<file path="src/rtl/da_filter_pkg.sv">
// Shared types and helpers for the distributed-arithmetic FIR back end.
// The helpers here are used by the shift accumulator and its output scaler.
package da_filter_pkg;

  // Accumulator sequencing state.
  typedef enum logic [0:0] {
    IDLE  = 1'b0,
    ACCUM = 1'b1
  } da_state_e;

  // Accumulator width: one full ROM word plus one bit of growth per slice.
  function automatic int acc_width(input int word_w, input int in_w);
    return word_w + in_w;
  endfunction

  // Round half up at bit frac_shift, shift down, then clamp to a signed
  // out_width range. Works on a 64-bit signed value so callers can
  // sign-extend any accumulator width into it.
  function automatic logic signed [63:0] sat_round(input logic signed [63:0] value,
                                                   input int frac_shift,
                                                   input int out_width);
    logic signed [63:0] v;
    logic signed [63:0] hi;
    logic signed [63:0] lo;
    v = value;
    if (frac_shift > 0) begin
      v = v + (64'sd1 <<< (frac_shift - 1));
    end else begin
      v = value;
    end
    v  = v >>> frac_shift;
    hi = (64'sd1 <<< (out_width - 1)) - 64'sd1;
    lo = -(64'sd1 <<< (out_width - 1));
    if (v > hi) begin
      return hi;
    end else if (v < lo) begin
      return lo;
    end else begin
      return v;
    end
  endfunction

endpackage

</file>
<file path="src/rtl/da_shift_accumulator_da_output_scaler.sv">
// Output scaler for the DA shift accumulator: turns the completed
// accumulator value into the output sample and its valid pulse.
// Build option DA_ACC_ROUND_SAT_EN: round half up and saturate, with one
// extra register stage; otherwise truncate and wrap with a single stage.
module da_output_scaler
  import da_filter_pkg::*;
#(
  parameter int ACC_W      = 32,
  parameter int OUT_WIDTH  = 16,
  parameter int FRAC_SHIFT = 15
) (
  input  logic                        clk,
  input  logic                        rst,
  input  logic                        i_valid,
  input  logic signed [ACC_W-1:0]     i_acc,
  output logic signed [OUT_WIDTH-1:0] o_y,
  output logic                        o_valid
);

  logic signed [OUT_WIDTH-1:0] r_y;
  logic                        r_valid;

`ifdef DA_ACC_ROUND_SAT_EN
  logic signed [ACC_W-1:0] r_acc_p;
  logic                    r_valid_p;

  // Capture the completed sum so rounding/saturation gets its own cycle.
  always_ff @(posedge clk) begin
    if (rst) begin
      r_acc_p   <= '0;
      r_valid_p <= 1'b0;
    end else begin
      r_valid_p <= i_valid;
      if (i_valid) begin
        r_acc_p <= i_acc;
      end
    end
  end

  // Round, saturate and publish; y holds between pulses.
  always_ff @(posedge clk) begin
    if (rst) begin
      r_y     <= '0;
      r_valid <= 1'b0;
    end else begin
      r_valid <= r_valid_p;
      if (r_valid_p) begin
        r_y <= OUT_WIDTH'(sat_round(64'(r_acc_p), FRAC_SHIFT, OUT_WIDTH));
      end
    end
  end
`else
  // Truncate (wrapping) the completed sum and publish; y holds between pulses.
  always_ff @(posedge clk) begin
    if (rst) begin
      r_y     <= '0;
      r_valid <= 1'b0;
    end else begin
      r_valid <= i_valid;
      if (i_valid) begin
        r_y <= OUT_WIDTH'(i_acc >>> FRAC_SHIFT);
      end
    end
  end
`endif

  assign o_y     = r_y;
  assign o_valid = r_valid;

endmodule

</file>
<file path="src/rtl/da_shift_accumulator.sv">
// DA shift accumulator: consumes one registered ROM word per input bit-slice
// (LSB first), applies fold/sign-slice negation and shift-accumulates into
// one output sample per slice sequence.
// Build option DA_ACC_ROUND_SAT_EN selects the rounding/saturating scaler.
module da_shift_accumulator
  import da_filter_pkg::*;
#(
  parameter int WORD_WIDTH = 16,
  parameter int IN_WIDTH   = 16,
  parameter int OUT_WIDTH  = 16,
  parameter int FRAC_SHIFT = 15
) (
  input  logic                        clk,
  input  logic                        rst,
  input  logic                        slice_valid,
  input  logic                        slice_first,
  input  logic                        addr_msb,
  input  logic [WORD_WIDTH-1:0]       rom_q,
  output logic signed [OUT_WIDTH-1:0] y,
  output logic                        y_valid,
  output logic                        busy
);

  localparam int ACC_W = acc_width(WORD_WIDTH, IN_WIDTH);
  localparam int CNT_W = (IN_WIDTH > 1) ? $clog2(IN_WIDTH) : 1;
  localparam logic [CNT_W-1:0] LAST_IDX = CNT_W'(IN_WIDTH - 1);
  localparam logic [CNT_W-1:0] CNT_ONE  = CNT_W'(1);

  if (FRAC_SHIFT + OUT_WIDTH > ACC_W) begin : g_bad_cfg
    $error("da_shift_accumulator: FRAC_SHIFT + OUT_WIDTH exceeds accumulator width");
  end

  // Control delayed by one cycle so it lines up with the ROM output.
  logic r_valid_d;
  logic r_first_d;
  logic r_msb_d;

  da_state_e              r_state;
  da_state_e              w_state_next;
  logic [CNT_W-1:0]       r_count;
  logic [CNT_W-1:0]       w_count_next;
  logic signed [ACC_W-1:0] r_acc;

  logic [CNT_W-1:0]        w_idx;
  logic                    w_sign_slice;
  logic                    w_neg;
  logic signed [ACC_W-1:0] w_q_ext;
  logic signed [ACC_W-1:0] w_term;
  logic signed [ACC_W-1:0] w_base;
  logic signed [ACC_W-1:0] w_acc_next;
  logic                    w_accept;
  logic                    w_done;

  // Register the control presented alongside the ROM address.
  always_ff @(posedge clk) begin
    if (rst) begin
      r_valid_d <= 1'b0;
      r_first_d <= 1'b0;
      r_msb_d   <= 1'b0;
    end else begin
      r_valid_d <= slice_valid;
      r_first_d <= slice_first;
      r_msb_d   <= addr_msb;
    end
  end

  // A first slice is always slice 0, even when it aborts a partial sum.
  assign w_idx        = r_first_d ? {CNT_W{1'b0}} : r_count;
  assign w_sign_slice = (w_idx == LAST_IDX);
  assign w_neg        = r_msb_d ^ w_sign_slice;
  assign w_q_ext      = {{IN_WIDTH{rom_q[WORD_WIDTH-1]}}, rom_q};
  assign w_term       = w_neg ? -w_q_ext : w_q_ext;
  assign w_base       = r_first_d ? {ACC_W{1'b0}} : r_acc;
  assign w_acc_next   = (w_base >>> 1) + (w_term <<< (IN_WIDTH - 1));
  assign w_accept     = r_valid_d && (r_first_d || (r_state == ACCUM));
  assign w_done       = w_accept && w_sign_slice;

  // Next-state and slice-count decode for each consumed slice.
  always_comb begin
    w_state_next = r_state;
    w_count_next = r_count;
    case (r_state)
      IDLE: begin
        if (r_valid_d && r_first_d) begin
          if (w_done) begin
            w_state_next = IDLE;
            w_count_next = {CNT_W{1'b0}};
          end else begin
            w_state_next = ACCUM;
            w_count_next = CNT_ONE;
          end
        end else begin
          w_state_next = IDLE;
          w_count_next = r_count;
        end
      end
      ACCUM: begin
        if (r_valid_d) begin
          if (w_done) begin
            w_state_next = IDLE;
            w_count_next = {CNT_W{1'b0}};
          end else begin
            w_state_next = ACCUM;
            w_count_next = w_idx + CNT_ONE;
          end
        end else begin
          w_state_next = ACCUM;
          w_count_next = r_count;
        end
      end
      default: begin
        w_state_next = IDLE;
        w_count_next = {CNT_W{1'b0}};
      end
    endcase
  end

  // State, slice count and accumulator registers; gaps hold everything.
  always_ff @(posedge clk) begin
    if (rst) begin
      r_state <= IDLE;
      r_count <= {CNT_W{1'b0}};
      r_acc   <= {ACC_W{1'b0}};
    end else begin
      r_state <= w_state_next;
      r_count <= w_count_next;
      if (w_accept) begin
        r_acc <= w_acc_next;
      end
    end
  end

  assign busy = (r_state == ACCUM) || (r_valid_d && r_first_d);

  da_output_scaler #(
    .ACC_W      (ACC_W),
    .OUT_WIDTH  (OUT_WIDTH),
    .FRAC_SHIFT (FRAC_SHIFT)
  ) u_scaler (
    .clk     (clk),
    .rst     (rst),
    .i_valid (w_done),
    .i_acc   (w_acc_next),
    .o_y     (y),
    .o_valid (y_valid)
  );

endmodule

</file>
<file path="config.mk">
export PLATFORM = ihp-sg13g2
export DESIGN_NAME = da_shift_accumulator
export DESIGN_NICKNAME = d
export VERILOG_FILES = /design/src/rtl/da_filter_pkg.sv /design/src/rtl/da_shift_accumulator_da_output_scaler.sv /design/src/rtl/da_shift_accumulator.sv
export SDC_FILE = /design/constraint.sdc
export NUM_CORES = 1
export LEC_CHECK = 0
export BUFFER_PORTS_ARGS = -buffer_cell sg13g2_buf_2
export CAP_MARGIN = 40
export CORE_MARGIN = 18
export CORE_UTILIZATION = 62
export DETAILED_ROUTE_END_ITERATION = 12
export PLACE_DENSITY_LB_ADDON = 0.15
export SLEW_MARGIN = 40
export SYNTH_ARGS = -nofsm -noshare
export SYNTH_HDL_FRONTEND = slang
export SYNTH_SLANG_ARGS = --single-unit
</file>
<file path="constraint.sdc">
create_clock -name clk -period 3.75 [get_ports clk]
set_input_delay 0.9375 -clock clk [delete_from_list [all_inputs] [get_ports clk]]
set_output_delay 0.9375 -clock clk [all_outputs]
set_load 0.03 [all_outputs]
</file>
==> flow_metrics.tcl, run 1 <==
set metrics [dict create \
    status "finished clean" \
    yosys_warnings 1 \
    ys.flop_type "dfrbpq_1" \
    tns_ps 0 \
    finalCritPeriodShare_pct 85.1 \
    cts.reportedPaths.clkPinSlew_ps 50 \
    die_h_um 144 \
    nNetsFinal 669 \
    drt-total-wl_um 14100 \
    ys_types 36 \
    io_pins 39 \
    drcViolationCount 0 \
    first_pass_iters 5 \
    synth_area_sq_um 7170 \
    synth-seq-area-share_pct 28.0 \
    wl_metal2_um 6920 \
    holdBufCountCts 0 \
    initial_core_util_pct 63.3 \
    core_sq_um 11300 \
    nWellTaps 0 \
    cts_tree "done" \
    numCtsBuffers 9 \
    first_global_vias 4090 \
    critPathMaxFanout 8 \
    metal4_length_um 570 \
    cap_violations 0 \
    drt_iter0_markers 402 \
    drive_gt1_share_pct 8.42 \
    rsz0062_at_grt "false" \
    cts_sinks 41 \
    post_cts_resized 0 \
    worstSkewPairLatency_ps 220 \
    finalClockSkew_ps 4.83 \
    ys_seq_elements 41 \
    p_leak_nw 250 \
    num_antenna_cells 0 \
    antenna_found_initial 0 \
    power_uw 969 \
    maxSlewViolCount 0 \
    p_per_area_nw_per_um2 126 \
    hold_violations 0 \
    via_per_inst 6.30 \
    fill_cells 630 \
    cts_setup_buffers 0 \
    post-route-min-period_ps 3190 \
    fmax_mhz 313 \
    port-buffer-count 38 \
    track_usage_pct 9.80 \
    num_vias 4117 \
    drv_fanout 0 \
    worst_pin_slew_ps 375 \
    min_path_type "reg -> reg" \
    wl_per_cell_um 21.6 \
    crit_type "in -> reg" \
    overflow 0 \
    hpwl_um 11300 \
    instances_no_fill 653 \
    antenna_left 0 \
    fp.dieW_um 144 \
    synth_cells 576 \
    cts_root_buf "buf_4" \
    cts.path.max_buffers 2 \
    fp.dieArea_sq_um 20600 \
    dp.cells 637 \
    htree_num_levels 3 \
    cp.required_ps 3850 \
    grt_max_degree 9 \
    crit_path_start_kind "input pin" \
    cp-end-kind "register" \
    syn_area_per_cell_sq_um 12.4 \
    row_count 28 \
    ir_drop_uv 1550 \
    syn_to_final_growth_pct 7.14 \
    gp_congestion 0.487 \
    setup_viol 0 \
    grt_pass1_wl_um 23800 \
    relSlewSlack_pct 85.1 \
    cp_data_arrival_time_ps 3290 \
    wl_metal3_um 6640 \
]
-- cell usage in the layout, fill, tap and decap left out --
cell / n
nand4_1: 6
o21ai_1: 54
and2_1: 12
nand3b_1: 5
and3_1: 5
a21o_1: 6
nand3_1: 21
mux2_1: 6
nand2b_1: 17
a21oi_1: 56
nor3_1: 25
a22oi_1: 7
or3_1: 3
nor2b_2: 1
a221oi_1: 8
or4_1: 6
dfrbpq_1: 41
and4_1: 2
nand2_1: 64
buf_4: 9
nor2_1: 68
inv_1: 25
nor2b_1: 21
xnor2_1: 39
nor4_1: 10
xor2_1: 4
buf_2: 38
tiehi: 41
or2_1: 8
nor2_2: 2
nor4_2: 2
buf_1: 38
nor3_2: 2
mux2_2: 1
-- registers in the layout, summed over array words and instances, names as in the netlist --
name and count:
r_acc 16, r_count 4, r_first_d 1, r_msb_d 1, r_state 1, r_valid_d 1, u_scaler.o_valid 1, u_scaler.o_y 16
-- stage by stage --
step	setup slack [ps]	cell area [sq um]	hold slack (ps)	util (%)
3_3_place_gp	502	7510	287	66.3
2_1_floorplan	782	7460	281	-
5_1_grt	366	7680	321	67.8
4_1_cts	625	7680	302	67.8
6_report	560	7680	304	67.8
3_5_place_dp	403	7510	290	66.3
-- Yosys cell counts, types with 12 or more instances --
library cell,n,area share [%]
a21oi_1,56,7.1
nand3_1,21,2.7
inv_1,18,1.4
dfrbpq_1,41,28
nand2_1,64,6.5
nor2_1,68,6.9
xnor2_1,39,7.9
nor2b_1,21,2.7
buf_1,30,3.0
nand2b_1,17,2.2
buf_2,13,1.6
nor3_1,25,3.2
o21ai_1,54,6.8
and2_1,12,1.5
-- final cells by class --
class,instances,area [sq um],share of cell area (%)
timing repair buffer,76,621,8.08
sequential,41,2010,26.2
multi-input combinational,461,4490,58.4
clock inverter,7,38.1,0.496
inverter,18,98.0,1.28
tie,41,298,3.87
clock buffer,9,131,1.70
-- power breakdown --
part	switching [mW]	internal (mW)	total, mW
registers	0.00649	0.600	0.606
clock network	0.105	0.0939	0.199
logic	0.102	0.0613	0.163
total	0.214	0.755	0.969
-- cell families after synthesis --
logic type	Yosys count	synth area share [%]
and+or+nand+nor	280	34.4
AOI/OAI and AO/OA	131	17.7
buffers and inverters	73	9.29
xor gates and xnor gates	43	8.71
DFF	41	28.0
muxes	7	1.80
other	1	0.101
-- critical path: stages --
cell	delay, ps
buf_2	110
nor4_2	280
nand2_1	200
nor2_1	130
or3_1	120
and4_1	190
nand3_1	100
or2_1	120
and4_1	140
o21ai_1	280
or4_1	180
nand4_1	170
nor4_2	220
o21ai_1	100
-- path summary, 6_finish.rpt --
path,startpoint,end,slack (ps),cells past startpoint
min reg2reg,u_scaler.o_y[1]$_SDFFE_PP0P_,u_scaler.o_y[1]$_SDFFE_PP0P_,300,2
max,rom_q[0],r_acc[30]$_SDFFE_PP0P_,560,14
min,u_scaler.o_y[1]$_SDFFE_PP0P_,u_scaler.o_y[1]$_SDFFE_PP0P_,300,2
max reg2reg,r_first_d$_SDFF_PP0_,r_acc[30]$_SDFFE_PP0P_,650,15
-- routing by layer --
layer | global-route usage, % | part of all wire, %
Metal4 | 0.114 | 4.0
Metal3 | 15.8 | 47
Metal5 | 0 | 0
Metal2 | 24.3 | 49
Note: power is estimated with default switching activity, not from simulation.
==> run 2: changes to the inputs <==
--- a/config.mk
+++ b/config.mk
@@ -5,10 +5,11 @@
 export SDC_FILE = /design/constraint.sdc
 export NUM_CORES = 1
 export LEC_CHECK = 0
+export ABC_AREA = 1
 export BUFFER_PORTS_ARGS = -buffer_cell sg13g2_buf_2
 export CAP_MARGIN = 40
 export CORE_MARGIN = 18
-export CORE_UTILIZATION = 62
+export CORE_UTILIZATION = 59
 export DETAILED_ROUTE_END_ITERATION = 12
 export PLACE_DENSITY_LB_ADDON = 0.15
 export SLEW_MARGIN = 40
==> flow_metrics.tcl, run 2 <==
set metrics [dict create \
    fp.dieW_um 128 \
    post_cts_resized 0 \
    grt_max_degree 9 \
    multi_input_area_sq_um 2540 \
    ir_drop_uv 2850 \
    wl_metal2_um 4800 \
    synth.most_common_cell "nand2_1" \
    top_layer "Metal4" \
    die_h_um 128 \
    cts_root_buf "buf_4" \
    comb_power_share_pct 13.0 \
    finalClockSkew_ps 5.68 \
    critPathMaxFanout 6 \
    syn_area_per_cell_sq_um 13.3 \
    drt_iter0_markers 124 \
    post-route-min-period_ps 2850 \
    track_usage_pct 7.76 \
    cp-end-kind "register" \
    metal4_length_um 210 \
    cp.required_ps 3860 \
    critPathTopFamily "simple AND/OR/NAND/NOR gates" \
    worstSkewPairLatency_ps 230 \
    netlist_top_cells_count "60 x nand2_1, 53 x o21ai_1, 46 x inv_1, 41 x dfrbpq_1, 25 x a21oi_1" \
    core_sq_um 8270 \
    antenna_left 0 \
    critPathBufInv 4 \
    first_pass_iters 4 \
    synth_area_sq_um 4970 \
    wl_per_cell_um 18.3 \
    drt-total-wl_um 8600 \
    initial_core_util_pct 60.1 \
    synth_top_area_share_pct 40.4 \
    p_sw_share_pct 19.7 \
    num_vias 2479 \
    final_cell_mix "60 x nand2_1, 53 x inv_1, 53 x o21ai_1" \
    rsz0062_at_grt "false" \
    row_count 24 \
    yosys_warnings 1 \
    drv_fanout 0 \
    p_leak_nw 180 \
    pre_cts_slack_ps 678 \
    cp_data_arrival_time_ps 2960 \
    worst_path_largest_cell_delay_ps 170 \
    p_per_area_nw_per_um2 160 \
    cts.reportedPaths.clkPinSlew_ps 50 \
    overflow 0 \
    holdBufCountCts 0 \
    htree_num_levels 3 \
    syn_to_final_growth_pct 15.9 \
    gp_congestion 0.467 \
    yosysTopAreaCell "dfrbpq_1" \
    cts.path.max_buffers 2 \
    first_global_vias 2517 \
    drive_gt1_share_pct 17.0 \
    tns_ps 0 \
    worst_pin_slew_ps 318 \
    synth_cells 374 \
    hold_violations 0 \
    cts_sinks 41 \
    maxSlewViolCount 0 \
    crit_path_frequent_cell "nand3_1" \
    min_path_type "reg -> reg" \
    regArea_sq_um 2010 \
    io_pins 39 \
    fin_hold_ws_ps 290 \
    switchingPower_uw 182 \
    cts_tree "done" \
    fp.dieArea_sq_um 16300 \
    hpwl_um 7080 \
    ys.flop_type "dfrbpq_1" \
    power_frac_seq_pct 65.7 \
    cpMaxStageDelayCell "nor2b_2" \
    wl_metal3_um 3590 \
    nWellTaps 0 \
    synth-seq-area-share_pct 40.4 \
    power.internal_uw 740 \
    setup_viol 0 \
    grt_pass1_wl_um 14300 \
    p_clk_share_pct 21.3 \
    antenna_found_initial 0 \
    setup_ws_ps 900 \
    synth.area.top_cells "dfrbpq_1 40%, o21ai_1 9.7%, nand2_1 8.8%, xnor2_1 5.3%, inv_1 5.0%" \
    via_per_inst 5.26 \
    ys_seq_elements 41 \
    port-buffer-count 38 \
    finalCritPeriodShare_pct 76.0 \
    crit_chain "buf_2 -> inv_2 -> nand3_1 -> nand2b_1 -> nor2_1 -> nand2_2 -> nor2_2 -> nand3_1 -> nor3_1 -> nor2_1 -> a21oi_2 -> inv_1 -> a21oi_2 -> xnor2_1 -> inv_1 -> o21ai_1 -> nor2b_2 -> nor2b_1 -> nand3_1 -> nand2_2 -> nand2_1 -> nand2_1 -> a21oi_1" \
    cts_setup_buffers 0 \
    numCtsBuffers 9 \
    num_antenna_cells 0 \
    layout_commonest_cell "nand2_1" \
    fill_cells 430 \
    status "finished clean" \
    ys_types 29 \
    relSlewSlack_pct 87.3 \
    fmax_mhz 351 \
    crit_path_start_kind "input pin" \
    nNetsFinal 487 \
    crit_type "in -> reg" \
    cap_violations 0 \
    drcViolationCount 0 \
]
[run 2: worst register-to-register path, stage by stage (launching register included)]
cell and delay, ps:
dfrbpq_1 220, nand2_1 90, nor2_2 120, nand3_1 110, nand2_2 100, buf_1 210, inv_2 110, nor2_1 80
xnor2_1 110, nor3_1 70, inv_1 50, nand2_1 80, inv_1 50, nand4_1 150, nand2_2 70, nand2_2 50
nand2_2 40, nand3_1 100, nand2_1 90, nand3_1 90, nand2_1 90, nand2_2 60, nand2_2 40, nand2_2 40
nand2_1 40, nand2_2 70, a21oi_2 60
[run 2: cell type report]
| cell class | instances | share of cell area [%] |
|---|---|---|
| Timing Repair Buffer | 52 | 7.74 |
| Tie cell | 41 | 5.16 |
| Clock inverter | 7 | 0.661 |
| Inverter | 51 | 5.22 |
| Sequential cell | 41 | 34.8 |
| Multi-Input combinational cell | 270 | 44.1 |
| Clock buffer | 9 | 2.27 |
[run 2: routing by layer]
metal   track usage [%]  up-vias
Metal2             20.1     1046
Metal5                0        -
Metal4                0        0
Metal1                -     1384
Metal3             12.0       49
[run 2: through the flow]
step	total power, mW	instances	utilization (%)	area (sq um)
finish	0.922	471	69.7	5770
CTS	0.927	471	69.7	5770
detailed placement	0.732	455	67.7	5600
global placement	0.729	455	67.7	5600
floorplan	0.705	414	-	5260
global route	0.964	471	69.7	5770
[run 2: cell families (layout without fill, tap and decap cells)]
family	count (synthesis)	count (layout)	share of synthesized area (%)
AO/OA/AOI/OAI	84	84	15.9
XOR/XNOR	26	26	7.59
buffers and inverters	62	119	8.32
flip-flops	41	41	40.4
multiplexers	1	1	0.365
other	1	41	0.146
AND/OR/NAND/NOR	159	159	27.3
[run 2: power groups by stage]
stage | Sequential (mW) | Clock, mW | Combinational, mW
final | 0.606 | 0.196 | 0.120
after global routing | 0.606 | 0.223 | 0.135
after CTS | 0.606 | 0.203 | 0.118
after detailed placement | 0.614 | 0 | 0.118
after global placement | 0.614 | 0 | 0.115
after floorplan | 0.612 | 0 | 0.0924
[run 2: worst paths after layout]
path,start,endpoint,slack (ps),cells past startpoint
worst max-delay path,rom_q[0],r_acc[31]$_SDFFE_PP0P_,900,23
worst min-delay path,r_count[1]$_SDFFE_PP0P_,r_count[1]$_SDFFE_PP0P_,290,2
worst max register to register,r_count[0]$_SDFFE_PP0P_,r_acc[30]$_SDFFE_PP0P_,1230,26
worst min register to register,r_count[1]$_SDFFE_PP0P_,r_count[1]$_SDFFE_PP0P_,290,2
==> run 3: changes to the inputs <==
--- a/config.mk
+++ b/config.mk
@@ -9,7 +9,7 @@
 export BUFFER_PORTS_ARGS = -buffer_cell sg13g2_buf_2
 export CAP_MARGIN = 40
 export CORE_MARGIN = 18
-export CORE_UTILIZATION = 59
+export CORE_UTILIZATION = 53
 export DETAILED_ROUTE_END_ITERATION = 12
 export PLACE_DENSITY_LB_ADDON = 0.15
 export SLEW_MARGIN = 40
==> constraint.sdc (replaced) <==
create_clock -name clk -period 2.5 [get_ports clk]
set_input_delay 0.625 -clock clk [delete_from_list [all_inputs] [get_ports clk]]
set_output_delay 0.625 -clock clk [all_outputs]
set_load 0.03 [all_outputs]
==> flow_metrics.tcl, run 3 (synthesized netlist as in run 2, its figures left out) <==
set metrics [dict create \
    status "finished clean" \
    num_antenna_cells 0 \
    first_pass_iters 4 \
    fp.dieArea_sq_um 17700 \
    p_leak_nw 209 \
    crit_path_start_kind "input pin" \
    core_sq_um 9120 \
    setup_viol 0 \
    drcViolationCount 0 \
    holdBufCountCts 0 \
    grt_pass1_wl_um 14700 \
    cts.reportedPaths.clkPinSlew_ps 40 \
    finalCritPeriodShare_pct 94.4 \
    cts_tree "done" \
    cp.required_ps 2600 \
    ir_drop_uv 2420 \
    fin_hold_ws_ps 288 \
    grt_max_degree 9 \
    hold_violations 0 \
    drive_gt1_share_pct 17.7 \
    antenna_found_initial 0 \
    finalClockSkew_ps 5.44 \
    first_global_vias 2576 \
    worst_pin_slew_ps 322 \
    final_cell_mix "60 x buf_1, 54 x nand2_1, 53 x inv_1, 53 x o21ai_1, 41 x tiehi" \
    worstSkewPairLatency_ps 230 \
    utilization_pct 67.6 \
    relSlewSlack_pct 87.1 \
    nWellTaps 0 \
    cp_data_arrival_time_ps 2460 \
    maxSlewViolCount 0 \
    cp-end-kind "register" \
    die_h_um 133 \
    antenna_left 0 \
    cap_violations 0 \
    track_usage_pct 7.32 \
    crit_type "in -> reg" \
    post-route-min-period_ps 2360 \
    drt_iter0_markers 135 \
    num_vias 2598 \
    cts_sinks 41 \
    wl_per_cell_um 17.7 \
    fp.dieW_um 133 \
    gp_congestion 0.490 \
    min_path_type "reg -> reg" \
    via_per_inst 5.01 \
    drt-total-wl_um 9170 \
    critPathMaxFanout 3 \
    cts.path.max_buffers 2 \
    hpwl_um 7400 \
    row_count 25 \
    numCtsBuffers 9 \
    port-buffer-count 38 \
    p_per_area_nw_per_um2 229 \
    cts_root_buf "buf_4" \
    syn_to_final_growth_pct 23.9 \
    nNetsFinal 535 \
    fmax_mhz 424 \
    htree_num_levels 3 \
    overflow 0 \
    layout_commonest_cell "buf_1" \
    drv_fanout 0 \
    io_pins 39 \
    initial_core_util_pct 54.5 \
]
-- run 3: cell count changes in the layout (fill, tap and decap cells not counted) --
cell	previous run	this run
nand2_2	19	25
buf_1	14	60
dfrbpq_2	0	2
buf_4	9	10
dfrbpq_1	41	39
nand2_1	60	54
nor2_1	21	20
buf_2	38	39
nor3_2	0	1
nor3_1	16	15
nor2_2	2	3
-- run 3: final timing paths --
path,from,end,slack (ps),cells past startpoint
min reg2reg,u_scaler.o_y[10]$_SDFFE_PP0P_,u_scaler.o_y[10]$_SDFFE_PP0P_,290,2
max reg2reg,r_first_d$_SDFF_PP0_,r_acc[30]$_SDFFE_PP0P_,240,27
min,u_scaler.o_y[10]$_SDFFE_PP0P_,u_scaler.o_y[10]$_SDFFE_PP0P_,290,2
max,rom_q[0],r_acc[29]$_SDFFE_PP0P_,140,22
-- run 3: critical path, cell delays in order --
cell and delay, ps:
buf_2 60, inv_2 30, nand3_1 120, nand2b_1 140, nor2_2 80, nand2_2 70, nor2_2 70, nand3_1 90
nor3_1 100, nor2_1 70, a21oi_2 70, inv_1 50, a21oi_2 80, xnor2_1 100, inv_1 50, o21ai_1 60
nor2b_2 150, nor2b_1 110, nand3_1 130, nand3_1 80, nand2_1 60, a21oi_1 60
-- run 3: where the power goes --
part	total [mW]	internal [mW]	switching, mW
Clock	0.298	0.141	0.157
Sequential	0.910	0.903	0.00624
Combinational	0.204	0.0825	0.122
-- run 3: repair_timing --
action,CTS,global route
setup buffers,0,10
resized for setup,0,11
endpoints found under the setup margin,0,9
-- run 3: cell type report --
type / instances / area [sq um]
clock buffers: 9 / 131
clock inverters: 7 / 38.1
fillers: 501 / 2960
inverters: 51 / 301
multi-input cells: 270 / 2580
flip-flops and latches: 41 / 2010
tie cells: 41 / 298
repair buffers: 100 / 804
-- run 3: per-layer routing --
| metal | up-vias | GRT usage (%) | routed length (um) |
|---|---|---|---|
| Metal4 | 0 | 0 | 195 |
| Metal2 | 1079 | 20.1 | 5370 |
| Metal1 | 1486 | - | - |
| Metal5 | - | 0 | 0 |
| Metal3 | 33 | 10.5 | 3610 |
-- run 3: stage by stage --
step	TNS [ps]	setup WS, ps	power, mW	instance area, sq um	cells
6_report	0	141	1.41	6160	519
5_1_grt	-128	-41.9	1.48	6160	519
4_1_cts	0	100	1.41	6050	509
3_5_place_dp	-748	-143	1.12	5880	493
3_3_place_gp	-219	-55.5	1.11	5880	493
2_1_floorplan	0	78.6	1.06	5260	414
